===== config.mk =====
export PLATFORM = ihp-sg13g2
export DESIGN_NAME = rom_reader
export DESIGN_NICKNAME = d
export VERILOG_FILES = /design/src/rtl/rom_reader_pkg.sv /design/src/rtl/rom_addr_ctr.sv /design/src/rtl/rom_reader.sv
export SDC_FILE = /design/constraint.sdc
export NUM_CORES = 1
export LEC_CHECK = 0
export ABC_AREA = 1
export CORE_AREA = 20 20 83 86
export CTS_CLUSTER_DIAMETER = 100
export DETAILED_ROUTE_END_ITERATION = 12
export DIE_AREA = 0 0 103 106
export DONT_BUFFER_PORTS = 1
export GPL_TIMING_DRIVEN = 0
export PLACE_DENSITY = 0.76
export SYNTH_ARGS = -nofsm -noshare
export SYNTH_HDL_FRONTEND = slang
export SYNTH_SLANG_ARGS = --single-unit

===== constraint.sdc =====
create_clock -name clk -period 2.6 [get_ports clk]
set_clock_uncertainty 0.05 [all_clocks]
set_input_delay 0.26 -clock clk [delete_from_list [all_inputs] [get_ports clk]]
set_output_delay 0.26 -clock clk [all_outputs]
set_load 0.005 [all_outputs]

===== src/rtl/rom_reader_pkg.sv =====
// Shared state encoding and default widths for the ROM burst reader.
package rom_reader_pkg;
    localparam int DEF_ADDR_W = 3;
    localparam int DEF_DATA_W = 8;

    typedef enum logic [1:0] {
        ST_IDLE  = 2'd0,
        ST_FETCH = 2'd1,
        ST_SEND  = 2'd2,
        ST_DONE  = 2'd3
    } state_t;
endpackage


===== src/rtl/rom_addr_ctr.sv =====
// Loadable wrapping ROM address counter with a remaining-word down-counter.
// Length is clamped to the ROM depth on load; last flags the final beat.
module rom_addr_ctr
    import rom_reader_pkg::*;
#(
    parameter int ADDR_W = DEF_ADDR_W
) (
    input  logic              clk,
    input  logic              rst_n,
    input  logic              load,
    input  logic              step,
    input  logic [ADDR_W-1:0] load_addr,
    input  logic [ADDR_W:0]   load_len,
    output logic [ADDR_W-1:0] addr,
    output logic              last,
    output logic              empty
);
    localparam logic [ADDR_W:0] DEPTH = {1'b1, {ADDR_W{1'b0}}};

    logic [ADDR_W:0] rem;
    logic [ADDR_W:0] len_c;

    assign len_c = (load_len > DEPTH) ? DEPTH : load_len;
    assign empty = (load_len == '0);
    assign last  = (rem == (ADDR_W+1)'(1));

    // Address wraps naturally at the top of the ROM through truncation.
    always_ff @(posedge clk or negedge rst_n) begin
        if (!rst_n) begin
            addr <= '0;
            rem  <= '0;
        end else if (load) begin
            addr <= load_addr;
            rem  <= len_c;
        end else if (step) begin
            addr <= addr + 1'b1;
            rem  <= rem - 1'b1;
        end
    end
endmodule


===== src/rtl/rom_reader.sv =====
// Clocked burst reader for a combinational ROM, presenting words on a valid/ready stream.
// Optional running checksum of transferred words when ROM_READER_CKSUM_EN is defined.
module rom_reader
    import rom_reader_pkg::*;
#(
    parameter int ADDR_W = DEF_ADDR_W,
    parameter int DATA_W = DEF_DATA_W
) (
    input  logic              clk,
    input  logic              rst_n,
    input  logic              start,
    input  logic [ADDR_W-1:0] start_addr,
    input  logic [ADDR_W:0]   length,
    output logic [ADDR_W-1:0] rom_addr,
    input  logic [DATA_W-1:0] rom_data,
    output logic [DATA_W-1:0] out_data,
    output logic              out_valid,
    input  logic              out_ready,
    output logic              busy,
    output logic              done,
    output logic [DATA_W-1:0] cksum
);
    state_t state;
    logic   accept, hs, last, empty;

    assign accept = (state == ST_IDLE) && start;
    assign hs     = (state == ST_SEND) && out_valid && out_ready;

    rom_addr_ctr #(.ADDR_W(ADDR_W)) u_ctr (
        .clk       (clk),
        .rst_n     (rst_n),
        .load      (accept),
        .step      (hs && !last),
        .load_addr (start_addr),
        .load_len  (length),
        .addr      (rom_addr),
        .last      (last),
        .empty     (empty)
    );

    always_ff @(posedge clk or negedge rst_n) begin
        if (!rst_n) begin
            state     <= ST_IDLE;
            out_data  <= '0;
            out_valid <= 1'b0;
            busy      <= 1'b0;
            done      <= 1'b0;
        end else begin
            case (state)
                ST_IDLE: begin
                    if (start) begin
                        busy <= 1'b1;
                        if (empty) begin
                            state <= ST_DONE;
                            done  <= 1'b1;
                        end else begin
                            state <= ST_FETCH;
                        end
                    end
                end
                ST_FETCH: begin
                    out_data  <= rom_data;
                    out_valid <= 1'b1;
                    state     <= ST_SEND;
                end
                ST_SEND: begin
                    if (hs) begin
                        out_valid <= 1'b0;
                        if (last) begin
                            state <= ST_DONE;
                            done  <= 1'b1;
                        end else begin
                            state <= ST_FETCH;
                        end
                    end
                end
                ST_DONE: begin
                    done  <= 1'b0;
                    busy  <= 1'b0;
                    state <= ST_IDLE;
                end
                default: state <= ST_IDLE;
            endcase
        end
    end

`ifdef ROM_READER_CKSUM_EN
    always_ff @(posedge clk or negedge rst_n) begin
        if (!rst_n)      cksum <= '0;
        else if (accept) cksum <= '0;
        else if (hs)     cksum <= cksum + out_data;
    end
`else
    assign cksum = '0;
`endif
endmodule


# --- Word-level counts from Yosys, hierarchy flattened ---
# Index checks and enable logic that the tools add are counted.
word_totals:
  reg_bits: 20
  inputBits: 19
  out_inout_bits: 22
classes:
  n_reduce_logical: 15
  eq_ne: 8
  add_sub_neg: 2
  muxes: 19
  magnitude_cmp: 1
ops:
  columns: ["cell", "n"]
  rows:
  - ["4-bit 2-to-1 mux", 3]
  - ["2-bit 2-to-1 mux", 4]
  - ["2-bit inequality test, second input constant", 4]
  - ["2-bit one-hot mux with 4 select lines", 1]
  - ["1-bit 2-to-1 mux", 6]
  - ["3-bit 2-to-1 mux", 2]
  - ["2-bit AND reduction", 3]
  - ["2-bit nonzero test", 3]
  - ["5-bit AND reduction", 1]
  - ["2-bit equality test, second input constant", 2]
  - ["4-bit by 1-bit equality test with 1-bit output, second input constant", 1]
  - ["4-bit > comparator, second input constant", 1]
  - ["1-bit logical AND", 4]
  - ["4-bit zero test", 1]
  - ["1-bit one-hot mux with 2 select lines", 2]
  - ["4-bit by 1-bit subtractor with 4-bit output, second input constant", 1]
  - ["3-bit by 1-bit adder with 3-bit output, second input constant", 1]
  - ["1-bit one-hot mux with 3 select lines", 1]
  - ["3-bit nonzero test", 1]
  - ["2-bit by 1-bit equality test with 1-bit output, second input constant", 1]
  - ["2-bit zero test", 1]
  - ["1-bit zero test", 1]

# --- Longest topological paths before layout ---
# Gate-level depths: netlist (run 1).
logic_depth:
  depth_word: 6
  ltp_mapped: 8
  ltp_nobuf: 8

# --- Cells and area by module ---
# From an unflattened synthesis (run 1), not the netlist that was laid out.
unflattened:
  hier_cells: 113
  hier_area_um2: 1861.4
modules_own_cells:
  columns: ["module", "seq_area_each_um2", "cells_per_inst", "instances", "area_per_inst_um2"]
  rows:
  - ["rom_reader", 636.9, 60, 1, 1124.9]
  - ["rom_addr_ctr", 342.9, 53, 1, 736.5]

# --- Least setup slack after synthesis (run 1) ---
# Ideal clock, no wire load.
synth_timing:
  path_type: "input -> register"
  start: "input out_ready"
  end: "register u_ctr.rem[3]"
  arrival_ns: 0.698
  setup_ns: 0.118
  cell_stages: 6
  slack_ns: 1.735
  cell_sequence: "nand2_1 > nor2_2 > nand2_2 > nand2_2 > nand2_1 > nor2b_1"
synth_between:
  elab_chain_len: 3
synth_lines:
  columns: ["element", "line_no", "rtl"]
  rows:
  - ["from (decl)", "rom_reader.sv:18", "input logic out_ready,"]
  - ["1-bit logical AND", "rom_reader.sv:27", "assign hs = (state == ST_SEND) && out_valid && out_ready;"]
  - ["1-bit logical AND", "rom_reader.sv:33", ".step (hs && !last),"]
  - ["2-bit nonzero test (no line)", null, null]
  - ["to (signal assigned)", "rom_addr_ctr.sv:34", "rem <= len_c;"]
  - ["to (signal assigned)", "rom_addr_ctr.sv:37", "rem <= rem - 1'b1;"]
  - ["to (decl)", "rom_addr_ctr.sv:20", "logic [ADDR_W:0] rem;"]
# No other way between the ends.
# A chain may end at the register's enable or synchronous reset.

# --- Worst setup path in the final report (run 1) ---
layout_timing:
  start: "register state[0]"
  end: "register u_ctr.addr[2]"
layout_between:
  elab_chain_len: 5
layout_lines:
  columns: ["element", "line_no", "rtl"]
  rows:
  - ["from (decl)", "rom_reader.sv:23", "state_t state;"]
  - ["from (signal assigned)", "rom_reader.sv:43", "state <= ST_IDLE;"]
  - ["from (signal assigned)", "rom_reader.sv:54", "state <= ST_DONE;"]
  - ["from (signal assigned)", "rom_reader.sv:57", "state <= ST_FETCH;"]
  - ["2-bit equality test", "rom_reader.sv:27", null]
  - ["1-bit logical AND (2 in a row)", "rom_reader.sv:27", null]
  - ["1-bit logical AND", "rom_reader.sv:33", null]
  - ["2-bit nonzero test (no line)", null, null]
  - ["to (signal assigned)", "rom_addr_ctr.sv:33", "addr <= load_addr;"]
  - ["to (signal assigned)", "rom_addr_ctr.sv:36", "addr <= addr + 1'b1;"]
  - ["to (decl)", "rom_addr_ctr.sv:14", "output logic [ADDR_W-1:0] addr,"]
# Parallel ways exist; a longest one is shown, timed or not.

==> impl_results.md, run 1 <==
* Iteration-0 DRC Markers at 63
* Slew HR at 0.8947
* Power per cell area at roughly 570 mW/mm^2
* Crit path arrival time at between 1000 and 1500 ps
* Final total power at 1.170 mW
* CTS Buf Count at 5
* Top post-synthesis cells by area: dfrbpq_1 (50%), nand2_1 (13%), mux2_1 (7.4%), nand3_1 (4.2%), nand2_2 (3.4%)
* Hold Vio Cnt, Final at 0
* Leakage at between 100 and 150 nW
* Most numerous cell in the Yosys netlist: nand2_1
* Setup Total Neg Slack at 0 ps
* Count of pins over their slew limit at 0
* Remaining DRCs at 0
* Post-CTS Setup Bufs at 0
* RSZ-0062 raised after global routing: false
* Synthesized flop and latch total at 20
* Largest net degree at the start of global routing at 21
* Die X at 103 um
* Layout cell share with drive strength beyond 1 at 0.1489
* GRT overflow at 0
* Clock Path Buffers at 2
* Fmax at slightly below 900 MHz
* 1st-pass router iterations at 4
* Die area at approximately 0.011 sq mm
* Post-synth top area cell: dfrbpq_1
* Max incr delay on CP at ~260 ps
* Nets at 162
* CP Cell Sequence: nor2_2 -> nand2_2 -> buf_4 -> buf_1 -> a21oi_1 -> nand2_1 -> nand2_1
* Routed vias/inst at about 5.7
* Area after DPL at 0.002014 sq mm
* Area of the core at about 0.0038 sq mm
* Metal2 Use GR at 0.1274
* Routed WL at about 3700 um
* Slowest cell on crit path: dfrbpq_1
* Worst EP required at 2630 ps
* Synthesized area at between 0.0015 and 0.002 sq mm
* Total Routing Usage GR at 0.05009
* Most frequent CP cell: nand2_1
* Most common flop cell mapped by yosys: dfrbpq_1
* Clock Latency Late Sink at 200 ps
* Yosys cell types at 21
* # clock sinks at 20
* Row cnt at 16
* Tapcells at 0
* Crit Path Class: flip-flop to flip-flop
* Gpl congestion at 0.5312
* Top cell type's share of synthesized area at 0.5028
* Worst Setup End Kind: flip-flop
* Die H at 106 um
* Syn_area_per_cell at approximately 15 sq um
* Outcome: completed
* Final min period at 1124 ps
* Post-DRT Antenna Nets at 0
* HPWL after DPL at between 2000 and 3000 um
* Max-fanout violation count at 0
* Gr busiest metal: Metal2
* Boundary Pins at 41
* Port bufs at 0
* WL/cell at about 26 um
* Design area at about 0.002 sq mm
* Via count at approximately 800
* Commonest cells post-synth: nand2_1 (34), dfrbpq_1 (20), nand3_1 (9), buf_1 (8), mux2_1 (8)
* Crit path launch type: flip-flop
* YS warnings at 1
* Number of setup violations in the final report at 0
* Hold-fix buffers, CTS at 0
* Cells after Synth at 127
* First-pass GRT wire length at around 5700 um
* Metal3 Track Usage GR at 0.07999
* Final period util at 0.4322
* Worst Path Max Fanout at 8
* Max-cap violations at 0
* Initial antenna violation count at 0
* Initial core utilization at 0.5163
* Worst-Margin Slew at around 260 ps
* Post-CTS Resized at 0
* Grt Metal4 use at 0
* Number of global-route vias before repair at approximately 840
* Sequential-to-total area share from yosys stat at 0.5028
* H-Tree Depth at 2
* Clock Tree Root: buf_2
* Layout overhead on the synthesized area at 5.679%
* Hold Crit Class: primary input to async pin
* Clock slew at reported path FFs at roughly 70 ps
* Post-layout util at 0.5457
* Antenna cells at 0
* Worst IR Drop VDD at between 0.007 and 0.008 V
* CTS tree: built
[sequential cells by signal (all words and copies together) (netlist names)]
name        count
out_data        8
u_ctr.rem       4
done            1
u_ctr.addr      3
out_valid       1
busy            1
state           2
[metrics by stage]
| step | cells | worst slack [ps] | hold slack, ps |
|---|---|---|---|
| 2_1_floorplan | 134 | 1735 | 222.2 |
| 3_3_place_gp | 134 | 1635 | 249.0 |
| 3_5_place_dp | 136 | 1494 | 252.7 |
| 4_1_cts | 141 | 1470 | 107.2 |
| 5_1_grt | 141 | 1387 | 89.05 |
| 6_report | 141 | 1476 | 103.5 |
[cell usage in the layout, fill, tap and decap left out]
cell	n
nand2_2	6
nand2b_1	1
buf_1	10
nor2_2	6
nand3_1	9
inv_4	1
xor2_1	1
buf_4	1
buf_2	6
nand2_1	34
nor3_1	2
tielo	8
inv_1	6
dfrbpq_1	20
nor2_1	7
xnor2_1	1
nor2b_1	3
mux2_1	8
a21oi_1	5
inv_2	1
o21ai_1	5
[cells by family (layout without fill, tap and decap cells)]
logic type      after synthesis  in the layout  synth area share
simple gates                 68             68            0.2896
flops                        20             20            0.5028
buf+inv                      18             25           0.06797
compound gates               10             10           0.04655
mux                           8              8           0.07449
xor+xnor                      2              2           0.01490
other cells                   1              8          0.003724
[routing by layer]
metal   routed length (um)  vias to the layer above  part of all wire
Metal1                   -                      432                 -
Metal2                1873                      361              0.51
Metal3                1761                        8              0.48
Metal4                  28                        0            0.0076
Metal5                   0                        -                 0
[where the power goes]
group          internal, mW  total (mW)  switching, mW
registers             0.625       0.717         0.0924
clock network        0.0383       0.103         0.0645
logic                 0.169       0.350          0.181
[layout make-up]
class	count	area, sq um
sequential	20	979.8
clock buffer	5	45.36
buffer	10	81.65
inverter	8	50.80
multi-input combinational	88	829.2
fill	209	1715
tie	8	58.06
timing repair buffer	2	14.52
[worst paths after layout]
kind,start,endpoint,slack [ps],cells past startpoint
min,rst_n,u_ctr.rem[3]$_DFFE_PN0P_,100,0
min reg2reg,done$_DFFE_PN0P_,done$_DFFE_PN0P_,260,2
max,state[0]$_DFFE_PN0P_,u_ctr.addr[2]$_DFFE_PN0P_,1480,7
min in group clk,rom_data[2],out_data[2]$_DFFE_PN0P_,140,1
max in group asynchronous,rst_n,out_data[6]$_DFFE_PN0P_,2360,0
max reg2reg,state[0]$_DFFE_PN0P_,u_ctr.addr[2]$_DFFE_PN0P_,1480,7
[critical path, delay by kind of cell (launching register included)]
kind,cells,cell delay (ps)
AO/OA/AOI/OAI,1,100
flip-flops,1,260
buffers and inverters,2,260
AND/OR/NAND/NOR,4,330
Note: power is estimated with default switching activity, not from simulation.
==> inputs of run 2 (changes only) <==
Settings changed: ABC_AREA 1 to 0, PLACE_DENSITY 0.76 to 0.73.
Clock period 2.6 ns to 1 ns, I/O delays scaled along.
==> run 2 against run 1 <==
The run now ends with setup timing unresolved. Critical path depth fell by 1. Sequential share of layout area fell by 4.2 points. Synthesized cell count fell by 27%. Die area did not move. Sequential power rose to 2.6 times the previous value. Total power rose by 140%. Critical endpoint unchanged.
==> impl_results.md, run 2 <==
* Outcome: finished with violations
* Violated checks: setup timing
* Final Worst Setup Slack at -35.15 ps (-1511 ps)
* RSZ-0062 raised after global routing: true
* Max-cap violations at 0 (unchanged)
* Clock Path Buffers at 2 (unchanged)
* CTS tree: built
* Most frequent cells in the layout: buf_1 (21), dlygate4sd3_1 (17), dfrbpq_1 (16)
* HPWL after DPL at 2555 um (-12%)
* CTS Buf Count at 5 (unchanged)
* Remaining DRCs at 0 (unchanged)
* Syn_area_per_cell at 18.85 sq um (+23%)
* Die area at 0.01092 sq mm (unchanged)
* Top cell type's share of synthesized area at 0.5590 (+0.05624)
* Setup Total Neg Slack at -35.15 ps (-35.15 ps)
* Fmax at 966.0 MHz (+8.6%)
* Post-layout util at 0.6024 (+0.05673)
* Slew HR at 0.9108 (+0.01609)
* Biggest register: out_data
* Sequential-to-total area share from yosys stat at 0.5590 (+0.05624)
* Nets at 159 (-1.9%)
* Top post-synthesis cells by area: dfrbpq_1 (56%), mux2_1 (8.3%), o21ai_1 (4.1%), buf_1 (3.7%), nand3b_1 (3.6%)
* Leakage at 109.3 nW (-7.5%)
* Commonest cells post-synth: dfrbpq_1 (20), buf_1 (9), mux2_1 (8), nand2_1 (8), o21ai_1 (8)
* Worst Setup End Kind: flip-flop
* Clock slew at reported path FFs at 60 ps (about the same)
* Die H at 106 um (unchanged)
* Routed WL at 3578 um (-2.3%)
* Clock Latency Late Sink at 190 ps (about the same)
* Gpl congestion at 0.5297 (-0.28%)
* Count of pins over their slew limit at 0 (unchanged)
* Worst EP required at 1020 ps (-1610 ps)
* Largest net degree at the start of global routing at 21 (unchanged)
* DR top layer: Metal4
* Number of setup violations in the final report at 1 (+1)
* Final period util at 1.035 (+0.6029)
* Final min period at 1035 ps (-88.66 ps)
* Port bufs at 0 (unchanged)
* Hold Crit Class: primary input to flip-flop
* Die X at 103 um (unchanged)
* Routed vias/inst at 5.493 (-3.3%)
* Reg2Reg Setup Slack at -40 ps (-1510 ps)
* Yosys cell types at 25 (+19%)
* Worst R2R Path Depth at 6 (-1)
* Area of the core at 0.003774 sq mm (unchanged)
* Area after DPL at 0.001818 sq mm (-9.7%)
* # clock sinks at 20 (unchanged)
* Synthesized flop and latch total at 20 (unchanged)
* Post-synthesis simple-gate area fraction at 0.1770 (-0.1125)
* Antenna cells at 0 (unchanged)
* YS warnings at 1 (unchanged)
* Row cnt at 16 (unchanged)
* CP endpoint: u_ctr.addr[2]$_DFFE_PN0P_
* Crit Path Class: flip-flop to flip-flop
* Post-Layout Cell Count at 138 (-2.1%)
* XOR/XNOR share of the synthesized area at 0.04141 (+0.02651)
* Layout overhead on the synthesized area at 29.71%
* WL Metal2 at 1739 um (-7.2%)
* H-Tree Depth at 2 (unchanged)
* Number of global-route vias before repair at 770 (-8.0%)
* Crit path arrival time at 1050 ps (-100 ps)
* Power per cell area at 1254 mW/mm^2 (+120%)
* Critical Path Source: state[1]$_DFFE_PN0P_
* Most common flop cell mapped by yosys: dfrbpq_1
* Design area at 0.002273 sq mm (+10%)
* Compound-Gate Fraction of Synth Area at 0.07864 (+0.03208)
* Crit path launch type: flip-flop
* Hold Vio Cnt, Final at 0 (unchanged)
* Final Hold Slack at 20.02 ps (-83.51 ps)
* Commonest non-fill, non-tap cell in the layout: buf_1
* Initial core utilization at 0.4644 (-0.05192)
* Boundary Pins at 41 (unchanged)
* Metal4 routed WL at 31 um (+11%)
* Mux contribution to synthesized area at 0.08282 (+0.008331)
* R2R Path Start: state[1]$_DFFE_PN0P_
* Place WS at -84.38 ps (-1579 ps)
* Clock Tree Root: buf_2
* Post-DRT Antenna Nets at 0 (unchanged)
* 1st-pass router iterations at 4 (unchanged)
* Via count at 758 (-5.4%)
* DR WL Metal3 at 1808 um (+2.7%)
* Most numerous cell in the Yosys netlist: dfrbpq_1
* Worst IR Drop VDD at 0.01067 V (+46%)
* Total Routing Usage GR at 0.04720 (-0.002890)
* Tapcells at 0 (unchanged)
* Largest family of logic cells by synthesized area: simple AND/OR/NAND/NOR gates
* Largest register FFs at 8 (unchanged)
* Max-fanout violation count at 0 (unchanged)
* First-pass GRT wire length at 5184 um (-9.0%)
* Worst-Margin Slew at 223.6 ps (-40.35 ps)
* WL/cell at 25.93 um (-0.20%)
* Post-synth top area cell: dfrbpq_1
* GRT overflow at 0 (unchanged)
* Cells after Synth at 93 (-27%)
* Worst Path Max Fanout at 5 (-3)
* R2R Path End: u_ctr.addr[2]$_DFFE_PN0P_
* Synthesized area at 0.001753 sq mm (-10%)
* Placed insts at 102 (-25%)
* Iteration-0 DRC Markers at 27 (-57%)
* Final total power at 2.851 mW (+140%)
* Layout cell share with drive strength beyond 1 at 0.1667 (+0.01773)
* Largest regs: out_data (8), u_ctr.rem (4), u_ctr.addr (3)
* Initial antenna violation count at 0 (unchanged)
run 2: per-layer routing:
metal,up-vias,GRT usage
Metal4,0,0
Metal3,7,0.07834
Metal2,342,0.1159
Metal1,409,-
Metal5,-,0
run 2: how the worst min path moves through the flow:
stage	from	endpoint	slack (ps)	depth (start not counted)
6_report	length[3]	u_ctr.rem[1]$_DFFE_PN0P_	20	2
5_1_grt	length[3]	u_ctr.rem[1]$_DFFE_PN0P_	6	2
4_1_cts	start	busy$_DFFE_PN0P_	3	2
3_5_place_dp	start_addr[1]	u_ctr.addr[1]$_DFFE_PN0P_	150	2
3_3_place_gp	start_addr[2]	u_ctr.addr[2]$_DFFE_PN0P_	150	2
2_1_floorplan	rst_n	busy$_DFFE_PN0P_	150	0
run 2: worst max-delay path, cell delays in order, from the launching register on:
cell	delay, ps
dfrbpq_2	210
nand3_1	110
buf_2	110
nor2_2	80
nand4_1	120
xor2_1	130
o21ai_1	100
run 2: report_power, final:
part           switching (mW)  internal, mW
Combinational           0.318         0.443
Sequential              0.214          1.62
Clock                   0.162        0.0994
run 2: layout make-up:
type | instances | area [sq um]
Buffer | 10 | 74.39
Clock buffer | 5 | 45.36
Fill cell | 196 | 1501
Inverter | 3 | 18.14
Multi-Input combinational cell | 58 | 675.0
Sequential cell | 20 | 987.0
Tie cell | 8 | 58.06
Timing Repair Buffer | 34 | 415.5
run 2: cells by family after synthesis:
family / count (synthesis)
buf+inv: 14
mux: 8
flops: 20
compound gates: 14
simple gates: 31
other cells: 1
xor+xnor: 5
run 2: timing repair:
| action | in CTS | in global routing |
|---|---|---|
| endpoints found under the setup margin | 15 | 17 |
| gates resized for setup | 5 | 9 |
| endpoints found under the hold margin | 35 | 1 |
| hold buffers | 16 | 1 |
| pin swaps | 6 | 9 |
| setup buffers | 7 | 5 |
==> inputs of run 3 (changes only) <==
Settings changed: CAP_MARGIN set to 10, CTS_BUF_LIST set to sg13g2_buf_8.
==> run 3 against run 2 <==
The flow still finishes with violations (setup timing). Global-route usage fell by 0.30 points. Clock power up 120%. Setup slack improved by 24 ps. First-iteration DRC count shrank 26%. Clock-buffer cell count is the same. Critical path type unchanged.
==> impl_results.md, run 3 (synthesized netlist as in run 2, its figures left out) <==
* Outcome: finished with violations
* Violated checks: setup timing
* Combinational Power Share at 0.216 (-0.051)
* Switching fraction of total power at 0.2284 (-0.01454)
* CP endpoint: u_ctr.rem[3]$_DFFE_PN0P_
* GRT overflow at 0 (unchanged)
* P_sw at 0.7015 mW (+1.3%)
* First-pass GRT wire length at 4802 um (-7.4%)
* Number of setup violations in the final report at 1 (unchanged)
* Total Routing Usage GR at 0.04422 (-0.002986)
* Final Worst Setup Slack at -11.44 ps (+23.71 ps)
* Nets at 137 (-14%)
* Clock Latency Late Sink at 140 ps (-50 ps)
* Count of pins over their slew limit at 0 (unchanged)
* Tapcells at 0 (unchanged)
* Fmax at 988.7 MHz (+2.3%)
* Setup Total Neg Slack at -11.44 ps (+23.71 ps)
* Post-Layout Cell Count at 116 (-16%)
* Largest register FFs at 8 (unchanged)
* Most frequent cells in the layout: buf_1 (18), dfrbpq_1 (17)
* Power Internal at 2.370 mW (+9.8%)
* WL/cell at 28.09 um (+8.4%)
* Design area at 0.002016 sq mm (-11%)
* Via count at 663 (-13%)
* Slew HR at 0.9297 (+0.01884)
* H-Tree Depth at 2 (unchanged)
* Initial core utilization at 0.4644 (unchanged)
* HPWL after DPL at 2555 um (unchanged)
* Port bufs at 0 (unchanged)
* Slowest cell on crit path: dfrbpq_2
* Post-DRT Antenna Nets at 0 (unchanged)
* Worst R2R Path Depth at 5 (-1)
* Levels on crit path at 5 (-1)
* Crit-path leading delay family: simple AND/OR/NAND/NOR gates
* Commonest non-fill, non-tap cell in the layout: buf_1
* Worst IR Drop VDD at 0.009385 V (-12%)
* Hold Crit Class: primary input to async pin
* RSZ-0062 raised after global routing: true
* 1st-pass router iterations at 4 (unchanged)
* Routed vias/inst at 5.716 (+4.1%)
* Boundary Pins at 41 (unchanged)
* CP Cell Sequence: nand3_1 -> nand2b_2 -> nor4_2 -> xnor2_1 -> o21ai_1
* Clock slew at reported path FFs at 30 ps (-30 ps)
* Die area at 0.01092 sq mm (unchanged)
* Clock network fraction of design power at 0.183 (+0.091)
* CTS tree: built
* Final Hold Slack at 7.714 ps (-12.30 ps)
* Max-fanout violation count at 0 (unchanged)
* R2R Path End: u_ctr.rem[3]$_DFFE_PN0P_
* Crit path launch type: flip-flop
* Iteration-0 DRC Markers at 20 (-26%)
* Crit path arrival time at 980 ps (-70 ps)
* Routed WL at 3259 um (-8.9%)
* WP buf/inv at 0 (-1)
* Worst Path Max Fanout at 4 (-1)
* Power per cell area at 1524 mW/mm^2 (+21%)
* Worst EP required at 970 ps (-50 ps)
* Leakage at 121.0 nW (+11%)
* Reg2Reg Setup Slack at -10 ps (+20 ps)
* Max-cap violations at 0 (unchanged)
* Remaining DRCs at 0 (unchanged)
* Clock Tree Root: buf_8
* Die H at 106 um (unchanged)
* Row cnt at 16 (unchanged)
* Hold Vio Cnt, Final at 0 (unchanged)
* Die X at 103 um (unchanged)
* Area of the core at 0.003774 sq mm (unchanged)
* Max incr delay on CP at 210 ps (about the same)
* Final min period at 1011 ps (-23.71 ps)
* Number of global-route vias before repair at 685 (-11%)
* CTS Buf Count at 5 (unchanged)
* Seq pwr share at 0.601 (-0.041)
* R2R Path Start: out_valid$_DFFE_PN0P_
* Final total power at 3.072 mW (+7.7%)
* Largest net degree at the start of global routing at 21 (unchanged)
* Gpl congestion at 0.5297 (unchanged)
* Critical Path Source: out_valid$_DFFE_PN0P_
* Largest regs: out_data (8), u_ctr.rem (4), u_ctr.addr (3)
* Layout overhead on the synthesized area at 15.01%
* Placed insts at 102 (unchanged)
* Final period util at 1.011 (-0.02371)
* Worst-Margin Slew at 176.4 ps (-47.23 ps)
* Antenna cells at 0 (unchanged)
* Crit Path Class: flip-flop to flip-flop
* Initial antenna violation count at 0 (unchanged)
* Biggest register: out_data
* Layout cell share with drive strength beyond 1 at 0.1552 (-0.01149)
* Clock Path Buffers at 2 (unchanged)
* Worst Setup End Kind: flip-flop
* # clock sinks at 20 (unchanged)
* Area after DPL at 0.001818 sq mm (unchanged)
## run 3: stage by stage
stage	setup slack (ps)	utilization
5_1_grt	-78.10	0.5341
3_5_place_dp	-84.38	0.4817
3_3_place_gp	-55.35	0.4779
6_report	-11.44	0.5341
2_1_floorplan	54.18	-
4_1_cts	-24.24	0.5245
## run 3: worst min-delay path by stage
stage | start | end | slack (ps) | cells past startpoint
final | rst_n | u_ctr.rem[3]$_DFFE_PN0P_ | 8 | 0
after global routing | rst_n | u_ctr.rem[3]$_DFFE_PN0P_ | 0.2 | 0
after CTS | start_addr[1] | u_ctr.addr[1]$_DFFE_PN0P_ | 2 | 2
after detailed placement | start_addr[1] | u_ctr.addr[1]$_DFFE_PN0P_ | 150 | 2
after global placement | start_addr[2] | u_ctr.addr[2]$_DFFE_PN0P_ | 150 | 2
after floorplan | rst_n | busy$_DFFE_PN0P_ | 150 | 0
## run 3: repair_timing
action	in CTS	in global routing
pin swaps	3	2
setup buffers	5	4
endpoints found under the setup margin	15	14
resized for setup	4	3
hold buffers	0	0
## run 3: power groups by stage
stage | Sequential, mW | Clock (mW) | Combinational [mW]
after floorplan | 1.78 | 0 | 0.498
after global placement | 1.85 | 0 | 0.556
after detailed placement | 1.86 | 0 | 0.590
after CTS | 1.85 | 0.576 | 0.641
after global routing | 1.88 | 0.603 | 0.741
final | 1.85 | 0.563 | 0.663
## run 3: layer usage
metal | routed length (um) | GRT usage
Metal3 | 1663 | 0.07538
Metal2 | 1560 | 0.1057
Metal4 | 35 | 0
Metal5 | 0 | 0
## run 3: cell type report
class                           count  area, sq um
Buffer                             11        83.46
Clock buffer                        5        117.9
Fill cell                         211         1758
Inverter                            3        18.14
Multi-Input combinational cell     58        669.5
Sequential cell                    20        985.2
Tie cell                            8        58.06
Timing Repair Buffer               11        83.46
## run 3: worst reg2reg max path, stage by stage, from the launching register on
cell and delay, ps:
dfrbpq_2 210, nand3_1 130, nand2b_2 190, nor4_2 130, xnor2_1 120, o21ai_1 60
